<file path="src/rtl/shift_sequencer.sv">
// Multi-cycle shift unit: SLL/SRL/SRA/ROL, one bit position per clock,
// with a Start/Busy/Done handshake towards the ALU control FSM.
module shift_sequencer #(
  parameter int unsigned WIDTH   = 16,
  parameter int unsigned SHAMT_W = 4
) (
  input  logic               Clock,
  input  logic               ResetN,
  input  logic               Start,
  input  logic               Abort,
  input  logic [1:0]         Op,
  input  logic [WIDTH-1:0]   A,
  input  logic [SHAMT_W-1:0] Shamt,
  output logic               Busy,
  output logic               Done,
  output logic [WIDTH-1:0]   Result
);

  localparam logic [1:0] ST_IDLE  = 2'd0;
  localparam logic [1:0] ST_SHIFT = 2'd1;
  localparam logic [1:0] ST_DONE  = 2'd2;

  localparam logic [1:0] OP_SLL = 2'b00;
  localparam logic [1:0] OP_SRL = 2'b01;
  localparam logic [1:0] OP_SRA = 2'b10;
  localparam logic [1:0] OP_ROL = 2'b11;

  logic [1:0]         state_q, state_nxt;
  logic [WIDTH-1:0]   work_q, work_nxt;
  logic [SHAMT_W-1:0] count_q, count_nxt;
  logic [1:0]         op_q, op_nxt;
  logic [WIDTH-1:0]   result_nxt;
  logic [WIDTH-1:0]   step_c;

  // One-bit step of the working register for the captured operation
  always_comb begin
    step_c = work_q;
    case (op_q)
      OP_SLL:  step_c = {work_q[WIDTH-2:0], 1'b0};
      OP_SRL:  step_c = {1'b0, work_q[WIDTH-1:1]};
      OP_SRA:  step_c = {work_q[WIDTH-1], work_q[WIDTH-1:1]};
      OP_ROL:  step_c = {work_q[WIDTH-2:0], work_q[WIDTH-1]};
      default: step_c = work_q;
    endcase
  end

  // Next-state and datapath update; Abort always wins over Start
  always_comb begin
    state_nxt  = state_q;
    work_nxt   = work_q;
    count_nxt  = count_q;
    op_nxt     = op_q;
    result_nxt = Result;
    case (state_q)
      ST_IDLE, ST_DONE: begin
        if (Start && !Abort) begin
          work_nxt  = A;
          op_nxt    = Op;
          count_nxt = Shamt;
          if (Shamt == '0) begin
            result_nxt = A;
            state_nxt  = ST_DONE;
          end else begin
            state_nxt  = ST_SHIFT;
          end
        end else begin
          state_nxt = ST_IDLE;
        end
      end
      ST_SHIFT: begin
        if (Abort) begin
          state_nxt = ST_IDLE;
        end else if (count_q == SHAMT_W'(1)) begin
          result_nxt = step_c;
          state_nxt  = ST_DONE;
        end else begin
          work_nxt  = step_c;
          count_nxt = count_q - SHAMT_W'(1);
        end
      end
      default: state_nxt = ST_IDLE;
    endcase
  end

  // State, datapath and registered handshake outputs
  always_ff @(posedge Clock or negedge ResetN) begin
    if (!ResetN) begin
      state_q <= ST_IDLE;
      work_q  <= '0;
      count_q <= '0;
      op_q    <= OP_SLL;
      Result  <= '0;
      Busy    <= 1'b0;
      Done    <= 1'b0;
    end else begin
      state_q <= state_nxt;
      work_q  <= work_nxt;
      count_q <= count_nxt;
      op_q    <= op_nxt;
      Result  <= result_nxt;
      Busy    <= (state_nxt == ST_SHIFT);
      Done    <= (state_nxt == ST_DONE);
    end
  end

endmodule

</file>
<file path="config.mk">
export PLATFORM = ihp-sg13g2
export DESIGN_NAME = shift_sequencer
export DESIGN_NICKNAME = d
export VERILOG_FILES = /design/src/rtl/shift_sequencer.sv
export SDC_FILE = /design/constraint.sdc
export NUM_CORES = 1
export LEC_CHECK = 0
export BUFFER_PORTS_ARGS = -buffer_cell sg13g2_buf_2
export CAP_MARGIN = 15
export CORE_MARGIN = 24
export CORE_UTILIZATION = 55
export CTS_CLUSTER_DIAMETER = 100
export CTS_CLUSTER_SIZE = 8
export DETAILED_ROUTE_END_ITERATION = 6
export PLACE_DENSITY = 0.81
export SYNTH_ARGS = -nofsm -noshare
export SYNTH_HDL_FRONTEND = slang
export SYNTH_SLANG_ARGS = --single-unit
</file>
<file path="constraint.sdc">
create_clock -name Clock -period 1.65 [get_ports Clock]
set_clock_uncertainty 0.05 [all_clocks]
set_input_delay 0.33 -clock Clock [delete_from_list [all_inputs] [get_ports Clock]]
set_output_delay 0.33 -clock Clock [all_outputs]
set_load 0.01 [all_outputs]
</file>
After elaboration in Yosys (flattened, before gate mapping):

Index checks and enable logic that the tools add are counted.

* bitwise gates (word level): 0
* reductions and logical operators: 10
* add/sub/neg operators: 1
* muxes and demuxes: 19
* multipliers: 0
* $lt $le $gt $ge: 0
* div/mod/pow operators: 0
* shift-type cells: 0
* equality and inequality tests: 13

Operators with widths (number)
* 2-to-1 mux 16 bit: 7
* one-hot mux 16 bit (2 select lines): 2
* one-hot mux 16 bit (4 select lines): 1
* 2-to-1 mux 4 bit: 3
* inequality test 2 bit, second input constant: 5
* == test 2 bit, second input constant: 4
* 2-to-1 mux 2 bit: 4
* one-hot mux 4 bit (2 select lines): 1
* == test 2 x 1 -> 1 bit, second input constant: 3
* AND reduction 5 bit: 1
* == test 4 x 1 -> 1 bit, second input constant: 1
* zero test 2 bit: 2
* zero test 4 bit: 1
* one-hot mux 2 bit (2 select lines): 1
* AND reduction 4 bit: 1
* subtractor 4 x 1 -> 4 bit, second input constant: 1
* AND reduction 2 bit: 1
* nonzero test 2 bit: 1
* OR reduction 2 bit: 1
* logical AND 1 bit: 1
* zero test 1 bit: 1

* word-level logic and storage cells: 50
* memory bits (writable): 0
* output and inout port bits: 18
* memories kept: 0
* flip-flop bits (word level): 42
* memory bits (read-only): 0
* input port bits: 26
* bits in latches: 0

Depth between registers and ports, before layout:

Gate-level depths: netlist of run 1.

* depth in word-level cells: 5
* depth in mapped cells: 6
* gate-level depth less buffers: 4

Worst setup path before layout of run 1:

No wires, ideal clock.

* kind: input -> register
* from: in Shamt[2]
* to: reg Result[15]
* arrival time: 1067 ps
* data required time: 1478 ps
* setup time: 122 ps
* path slack: 411 ps
* cell stages on the path: 5
* cells stage by stage: nor4_1 -> nand2_1 -> a21oi_2 -> buf_8 -> mux2_1

* cells in the longest elaborated chain, start to end: 3

Ends and longest elaborated chain
* start, declared: line 13 `input logic [SHAMT_W-1:0] Shamt,`
* zero test 4 bit: line 60 `if (Shamt == '0) begin`
* inequality test 2 bit (no source line)
* AND reduction 5 bit (no source line)
* end signal, assigned: line 100 `Result <= result_nxt;`
* end, declared: line 16 `output logic [WIDTH-1:0] Result`

Every way passes these cells.
A chain may end at the register's enable or synchronous reset.

==> summary.md, run 1 <==
| Metric | Value |
|---|---|
| Crit start category | `register` |
| # IOs | `44` |
| Unrepaired setup endpoints after global routing | `no` |
| Avg WL per Cell | `30.79 µm` |
| Worst-Skew Late Latency | `0.22 ns` |
| Cts hold-fix bufs | `0` |
| Post-DP HPWL | `5449 µm` |
| Clock-pin slew on the worst setup and hold paths | `0.04 ns` |
| Status | `complete, no violations` |
| Root buffer cell | `buf_4` |
| Hold Startpoint | `Op[1]` |
| Via Count | `1440` |
| Initial antenna violation count | `0` |
| CTS tree | `built` |
| FMAX | `0.7137 GHz` |
| Nets | `251` |
| Postcts setup bufs | `0` |
| FF/Latch Area | `0.001960 mm²` |
| Area of the multi-input gates | `0.001620 mm²` |
| Yosys reg bits | `40` |
| Max-fanout violation count | `0` |
| Mapped Area | `0.003725 mm²` |
| Detail Route Antenna Nets | `0` |
| Hold Vio Cnt, Final | `0` |
| Clk sink count | `40` |
| Hold Crit Class | `input pin to register` |
| Net Count, Synth | `186` |
| Crit share post-route | `84.92%` |
| FP Rows | `21` |
| Power per standard cell area | `743.2 mW/mm²` |
| Die area | `0.01698 mm²` |
| Port buffer count | `43` |
| GRT overflow | `0` |
| Cells on worst reg2reg path | `6` |
| Max-slew violations | `0` |
| Die X | `130.3 µm` |
| Post-Syn Instances | `160` |
| Starting Density | `57.17%` |
| Setup TNS | `0 ns` |
| DR vias/cell | `6.457` |
| CP endpoint kind | `register` |
| Tapcell Cnt | `0` |
| Most common cell after layout, fill and taps aside | `mux2_1` |
| Min-Delay Path Depth | `2` |
| Fill cells | `308` |
| CORE AREA | `0.006516 mm²` |
| Die height | `130.3 µm` |
| GRT Overall Usage | `5.810%` |
| Routability cong. | `0.5047` |
| Number of CTS-inserted buffers | `9` |
| Leakage | `169.8 nW` |
| Drt pass-1 iters | `6` |
| Worst VDD drop | `0.004566 V` |
| Seq/Total Area, Yosys | `52.61%` |
| Layout area overhead | `14.42%` |
| H-tree depth | `3` |
| Max-cap check violation count | `0` |
| Ys Warns | `1` |
| Actual slew at the worst max-slew pin | `0.2476 ns` |
| Number of global-route vias before repair | `1647` |
| Crit path kind | `register to register` |
| # diodes | `0` |
| Tmin final | `1.401 ns` |
| Share of layout cells above drive strength 1 | `26.91%` |
| WP data required | `1.69 ns` |
| Fin util | `65.41%` |
| CP Max Fanout | `7` |
| Starting DRT DRC Count | `124` |
| Commonest non-fill, non-tap cells in the layout | `mux2_1 (65), buf_2 (45), dfrbpq_1 (40)` |
| Drt total wl | `6867 µm` |
| Slew HR | `90.13%` |
| Pin count of the biggest net entering global routing | `9` |
| Longest Clk Path Bufs | `2` |
| First-pass GRT wire length | `11060 µm` |
| Worst Setup SP | `Busy` |
| Post-route DRC | `0` |
| Synth cell types | `25` |
| CTS resizes | `0` |
| Final setup vio count | `0` |
| Reg2Reg Launch Point | `Busy` |
| Synth Area per Inst | `23.28 µm²` |
| Data arrival time of the worst path | `1.44 ns` |
area by class of cell:
type	instances	share of cell area [%]
clock buffers	9	3.065
inverters	5	0.6386
flip-flops and latches	40	45.98
multi-input cells	108	38.02
repair buffers	61	12.30
kinds of logic after synthesis:
group	after synthesis	share of synthesized area (%)
muxes	65	31.66
DFF	40	52.61
AOI/OAI and AO/OA	23	6.378
and+or+nand+nor	19	5.066
buffers and inverters	12	3.897
xor gates and xnor gates	1	0.3897
critical path, stage by stage (launching register included):
cell	delay, ns
dfrbpq_1	0.23
nor2b_2	0.20
buf_1	0.24
buf_1	0.21
nand4_1	0.20
o21ai_1	0.08
a22oi_1	0.07
per-stage QoR:
stage | std cells | hold slack, ns | worst slack [ns] | instance area (µm²) | total power (W)
floorplan | 160 | 0.2437 | 0.4113 | 3725 | 0.002508
detailed placement | 214 | 0.2588 | 0.2126 | 4131 | 0.002791
global placement | 214 | 0.2583 | 0.2371 | 4131 | 0.002763
finish | 223 | 0.2490 | 0.2488 | 4262 | 0.003168
CTS | 223 | 0.2408 | 0.2744 | 4262 | 0.003201
global route | 223 | 0.2297 | 0.1469 | 4262 | 0.003346
power breakdown:
part,switching (W),total (W),internal [W]
registers,0.000168,0.00196,0.00179
clock network,0.000204,0.000404,0.000200
logic,0.000306,0.000805,0.000499
total,0.000678,0.00317,0.00249
cells in the mapped netlist, drive strengths merged:
cell	n	share of area, %
buf	7	3.2
nand2	1	0.19
nand3b	1	0.34
mux2	65	32
nand4	1	0.29
xnor2	1	0.39
a221oi	1	0.39
a22oi	3	0.87
inv	5	0.73
nand2b	3	0.88
o21ai	8	1.9
nor4	1	0.29
nor2	5	1.1
or3	1	0.34
dfrbpq	40	53
a21o	2	0.68
nand3	3	0.73
nor2b	3	0.93
a21oi	9	2.5
worst paths after layout:
check,endpoint,slack [ns]
setup reg to reg,count_q[3],0.25
hold / removal,op_q[1],0.25
max in group asynchronous,Result[3],0.81
setup / recovery,count_q[3],0.25
min in group asynchronous,work_q[12],0.29
hold reg to reg,Result[5],0.27
metal layers:
metal	global-route usage, %	wire length, µm	up-vias
Metal1	-	-	742
Metal2	14.85	3768	662
Metal3	8.892	2887	36
Metal4	0.2133	212	0
Metal5	0	0	-
sequential cells by signal (all words and copies together), names as in the netlist:
name and count:
op_q 2, Done 1, count_q 4, work_q 16, Busy 1, Result 16
Power figures use the tool's default switching activity.
==> run 2: changes to the inputs <==
ABC_AREA = 1   (was default)
clock period = 1.35 ns   (was 1.65 ns; I/O delays follow)
==> summary.md, run 2 <==
| Metric | Value |
|---|---|
| Status | `complete, no violations` |
| Crit start category | `register` |
| Port buffer count | `43` |
| Synth top area cells | `dfrbpq_1 (51%), nand2_1 (17%), nand3_1 (14%)` |
| Nets | `364` |
| Avg WL per Cell | `22.82 µm` |
| Reg-to-reg slack, setup | `0.16 ns` |
| GRT overflow | `0` |
| Number of CTS-inserted buffers | `9` |
| Number of global-route vias before repair | `2020` |
| Net Count, Synth | `296` |
| Net Sw Frac | `26.31%` |
| Clk sink count | `40` |
| WP data required | `1.42 ns` |
| First-pass GRT wire length | `12480 µm` |
| Metal3 wire len | `3318 µm` |
| H-tree depth | `3` |
| Drt total wl | `7666 µm` |
| Max-fanout violation count | `0` |
| Hold Crit Class | `input pin to register` |
| # IOs | `44` |
| Top flop regs | `Result (16), work_q (16), count_q (4)` |
| Reg2Reg Launch Point | `Busy` |
| Slew HR | `90.75%` |
| Synth cell count leaders | `nand2_1 (91), nand3_1 (58), dfrbpq_1 (40), nand2b_1 (17), nor2_1 (12)` |
| Share of layout cells above drive strength 1 | `19.94%` |
| Via Count | `1946` |
| CTS tree | `built` |
| Die X | `131.9 µm` |
| Crit share post-route | `87.93%` |
| Drt pass-1 iters | `4` |
| Overall Power | `0.004020 W` |
| Hold Vio Cnt, Final | `0` |
| Cts hold-fix bufs | `0` |
| Post-route DRC | `0` |
| # diodes | `0` |
| Worst Setup SP | `Busy` |
| Tmin final | `1.187 ns` |
| Synth cell types | `20` |
| Actual slew at the worst max-slew pin | `0.2318 ns` |
| Layout area overhead | `15.36%` |
| FMAX | `0.8424 GHz` |
| Mapped Area | `0.003876 mm²` |
| GRT Overall Usage | `6.391%` |
| Top_reg_cell synth | `dfrbpq_1` |
| Initial antenna violation count | `0` |
| Leakage | `153.3 nW` |
| Starting DRT DRC Count | `101` |
| Crit path kind | `register to register` |
| CP endpoint kind | `register` |
| Data arrival time of the worst path | `1.25 ns` |
| Count leader, synth | `nand2_1` |
| Max-cap check violation count | `0` |
| Worst VDD drop | `0.008374 V` |
| Unrepaired setup endpoints after global routing | `no` |
| DRT Metal2 WL | `4242 µm` |
| Sequential share of power | `61.9%` |
| Final setup vio count | `0` |
| DR vias/cell | `5.792` |
| Setup TNS | `0 ns` |
| Cells on worst reg2reg path | `7` |
| Fin util | `67.43%` |
| Reg2Reg Capture Point | `work_q[7]` |
| Clock power frac | `12.4%` |
| Logic gate share of total power | `25.7%` |
| Worst-Skew Late Latency | `0.23 ns` |
| Longest Clk Path Bufs | `2` |
| Metal4 WL | `104 µm` |
| Int Pwr | `0.002962 W` |
| Starting Density | `58.46%` |
| Die area | `0.01741 mm²` |
| Largest area contributor in the netlist | `dfrbpq_1` |
| Commonest non-fill, non-tap cells in the layout | `nand2_1 (91), nand3_1 (58), buf_2 (48)` |
| FP Rows | `21` |
| Detail Route Antenna Nets | `0` |
| Power per standard cell area | `899.2 mW/mm²` |
| Yosys reg bits | `40` |
| Post-Syn Instances | `270` |
| Clock-pin slew on the worst setup and hold paths | `0.04 ns` |
| Root buffer cell | `buf_4` |
| Ys Warns | `1` |
| Seq/Total Area, Yosys | `50.56%` |
| CORE AREA | `0.006630 mm²` |
| Routability cong. | `0.4971` |
| Top-area cell type share of the netlist area | `50.56%` |
| Max-slew violations | `0` |
| Die height | `131.9 µm` |
| CP Max Fanout | `8` |
| Most common cell after layout, fill and taps aside | `nand2_1` |
| Tapcell Cnt | `0` |
| Pin count of the biggest net entering global routing | `9` |
| P_sw | `0.001058 W` |
| Worst setup path end | `work_q[7]` |
| Post-DP HPWL | `6053 µm` |
| Synth Area per Inst | `14.35 µm²` |
## run 2: cell types whose count changed in the layout (fill, tap and decap cells not counted), sizes merged, moves of 2 or more
| cell | delta |
|---|---|
| mux2 | -65 |
| buf | +10 |
| a22oi | -3 |
| nor3 | +2 |
| a21oi | +2 |
| nand3 | +55 |
| nor2 | +8 |
| a21o | -2 |
| inv | +4 |
| nand2 | +94 |
| nand2b | +14 |
## run 2: power groups by stage
| stage | combinational, W | sequential, W | clock [W] |
|---|---|---|---|
| after CTS | 0.00104 | 0.00249 | 0.000512 |
| after global routing | 0.00118 | 0.00253 | 0.000554 |
| after detailed placement | 0.00104 | 0.00251 | 0 |
| final | 0.00103 | 0.00249 | 0.000497 |
| after global placement | 0.00101 | 0.00250 | 0 |
| after floorplan | 0.000627 | 0.00249 | 0 |
## run 2: metal layers
metal   share of wire (%)  track usage (%)  vias up
Metal5                  0                0        -
Metal4                1.4                0        0
Metal3                 43            9.692       34
Metal2                 55            16.68      866
Metal1                  -                -     1046
## run 2: kinds of logic (layout without fill, tap and decap cells)
kind of cell | after synthesis | after routing | share of synthesized area [%]
AO/OA/AOI/OAI | 18 | 18 | 4.213
XOR/XNOR | 1 | 1 | 0.3745
buffers and inverters | 23 | 89 | 5.243
flip-flops | 40 | 40 | 50.56
AND/OR/NAND/NOR | 188 | 188 | 39.61
## run 2: final cells by class
| type | instances | area, µm² |
|---|---|---|
| clock buffers | 9 | 130.6 |
| fillers | 367 | 2159 |
| inverters | 9 | 52.62 |
| multi-input cells | 207 | 1718 |
| flip-flops and latches | 40 | 1960 |
| repair buffers | 71 | 609.6 |
## run 2: worst max-delay path, cell delays in order, from the launching register on
cell	delay, ns
dfrbpq_1	0.21
nand2b_1	0.15
nor2_2	0.12
nand2_1	0.09
nand2_1	0.13
buf_2	0.17
nand3_1	0.11
nand2_1	0.05
## run 2: worst min-delay path by stage
stage	slack, ns	from	to	cells after the start
after floorplan	0.23	work_q[0]	work_q[0]	2
after global placement	0.23	Result[9]	Result[9]	2
after detailed placement	0.24	Result[8]	Result[8]	2
after CTS	0.15	Op[1]	op_q[1]	3
after global routing	0.14	Op[0]	op_q[0]	3
final	0.16	Op[1]	op_q[1]	3
## run 2: through the flow
stage                     instance area [µm²]  std cells  setup WS, ns  hold slack [ns]
after floorplan                          3876        270        0.3290           0.2315
after global placement                   4333        327        0.1311           0.2331
after detailed placement                 4333        327       0.09406           0.2354
after CTS                                4463        336        0.1112           0.1461
after global routing                     4471        336       0.03353           0.1374
final                                    4471        336        0.1630           0.1551
## run 2: timing repair
action	in CTS	in global routing
resized for setup	0	2
setup buffers	0	0
hold endpoints to repair	0	0
setup endpoints to repair	0	5
==> run 3: changes to the inputs <==
CORE_UTILIZATION = 40   (was 55)
GPL_ROUTABILITY_DRIVEN = 0   (was default)
PLACE_DENSITY = default   (was 0.81)
==> summary.md, run 3 (synthesized netlist as in run 2, its figures left out) <==
| Metric | Value |
|---|---|
| Starting DRT DRC Count | `104` |
| Die X | `146.4 µm` |
| Final setup vio count | `0` |
| Hold Path End | `op_q[1]` |
| Metal4 WL | `55 µm` |
| Status | `complete, no violations` |
| Max-cap check violation count | `0` |
| Actual slew at the worst max-slew pin | `0.2407 ns` |
| Tmin final | `1.172 ns` |
| Port buffer count | `43` |
| Pin count of the biggest net entering global routing | `9` |
| Reg2Reg Launch Point | `Busy` |
| Drt total wl | `7957 µm` |
| Root buffer cell | `buf_4` |
| Max-fanout violation count | `0` |
| Slew HR | `90.40%` |
| CTS tree | `built` |
| # diodes | `0` |
| DR vias/cell | `5.632` |
| Drt pass-1 iters | `4` |
| DRT Metal2 WL | `4301 µm` |
| Nets | `362` |
| Share of layout cells above drive strength 1 | `19.16%` |
| Reg2Reg Capture Point | `Result[11]` |
| WP data required | `1.41 ns` |
| Crit start category | `register` |
| Number of CTS-inserted buffers | `9` |
| Detail Route Antenna Nets | `0` |
| Area of placed instances | `0.004309 mm²` |
| Max stage delay on crit path | `0.22 ns` |
| Crit path kind | `register to register` |
| Initial antenna violation count | `0` |
| Post-route DRC | `0` |
| Layout area overhead | `14.70%` |
| Hold Startpoint | `Op[1]` |
| Hold Vio Cnt, Final | `0` |
| Cells on worst reg2reg path | `7` |
| Unrepaired setup endpoints after global routing | `no` |
| Leakage | `314.5 nW` |
| Critical-path cell list | `nand2b_1 > nor2_2 > nand2_1 > nand2_2 > buf_1 > nand3_1 > nand2_1` |
| FMAX | `0.8532 GHz` |
| Max-slew violations | `0` |
| Top flop regs | `Result (16), work_q (16), count_q (4)` |
| GRT overflow | `0` |
| H-tree depth | `3` |
| Design area | `0.004445 mm²` |
| Data arrival time of the worst path | `1.23 ns` |
| CORE AREA | `0.009299 mm²` |
| Cell mode on critical path | `nand2_1` |
| Final non-filler cell total | `334` |
| GRT Overall Usage | `5.354%` |
| Clock-pin slew on the worst setup and hold paths | `0.04 ns` |
| Postcts setup bufs | `0` |
| CP Max Fanout | `8` |
| Inst Count DP | `325` |
| Via Count | `1881` |
| Crit share post-route | `86.82%` |
| Crit-path slowest cell | `buf_1` |
| Hold Crit Class | `input pin to register` |
| Min-Delay Path Depth | `3` |
| First-pass GRT wire length | `12710 µm` |
| # IOs | `44` |
| Avg WL per Cell | `23.82 µm` |
| CP endpoint kind | `register` |
| Die height | `146.4 µm` |
| Power per standard cell area | `902.7 mW/mm²` |
| FP Rows | `25` |
| Longest Clk Path Bufs | `2` |
| Starting Density | `41.68%` |
| Clk sink count | `40` |
| Commonest non-fill, non-tap cells in the layout | `nand2_1 (91), nand3_1 (58), buf_2 (46)` |
| Most common cell after layout, fill and taps aside | `nand2_1` |
| Setup TNS | `0 ns` |
| Metal3 wire len | `3600 µm` |
| Number of global-route vias before repair | `1991` |
| Worst VDD drop | `0.02788 V` |
| Post-DP HPWL | `6125 µm` |
| Die area | `0.02144 mm²` |
| Reg-to-reg slack, setup | `0.18 ns` |
| Worst-Skew Late Latency | `0.23 ns` |
| Tapcell Cnt | `0` |
==> run 3: cell count changes in the layout (fill, tap and decap cells not counted), sizes merged <==
cell,delta
buf,-2
==> run 3: cell type report <==
| cell class | instances | area [µm²] |
|---|---|---|
| clock buffer | 9 | 130.6 |
| inverter | 9 | 52.62 |
| fill | 606 | 4854 |
| timing repair buffer | 69 | 584.2 |
| sequential | 40 | 1960 |
| multi-input combinational | 207 | 1718 |
==> run 3: where the power goes <==
part / switching (W) / internal [W]
combinational: 0.000583 / 0.000443
clock: 0.000262 / 0.000244
sequential: 0.000210 / 0.00227
==> run 3: worst max-delay path by stage <==
stage               slack (ns)         end  cells after the start        from
floorplan                 0.33  Result[10]                      8       Start
global placement          0.12   Result[7]                      8    Shamt[0]
detailed placement        0.10  Result[11]                      8    Shamt[0]
CTS                       0.13  count_q[3]                      6  count_q[2]
global route              0.04  work_q[11]                      7  count_q[2]
finish                    0.18  Result[11]                      7        Busy
==> run 3: what timing repair did <==
| action | 4_1_cts | 5_1_grt |
|---|---|---|
| gates resized for setup | 0 | 1 |
| setup endpoints to repair | 0 | 1 |
| hold buffers | 0 | 0 |
==> run 3: per-layer routing <==
| metal | share of wire, % | up-vias | track usage, % |
|---|---|---|---|
| Metal5 | 0 | - | 0 |
| Metal1 | - | 1040 | - |
| Metal2 | 54 | 825 | 13.38 |
| Metal3 | 45 | 16 | 8.576 |
| Metal4 | 0.69 | 0 | 0 |
==> run 3: metrics by stage <==
step / setup slack (ns) / hold WS [ns] / total power, W / util (%)
final: 0.1779 / 0.1636 / 0.004013 / 47.80
after global routing: 0.04461 / 0.1504 / 0.004277 / 47.80
after CTS: 0.1254 / 0.1499 / 0.004053 / 47.75
after detailed placement: 0.1033 / 0.2325 / 0.003534 / 46.34
after global placement: 0.1154 / 0.2308 / 0.003523 / 46.34
after floorplan: 0.3290 / 0.2315 / 0.003121 / -
==> run 3: worst max-delay path: cells and delay by family, from the launching register on <==
| kind | cells | cell delay (ns) |
|---|---|---|
| buffers and inverters | 1 | 0.22 |
| and+or+nand+nor | 6 | 0.57 |
| DFF | 1 | 0.21 |
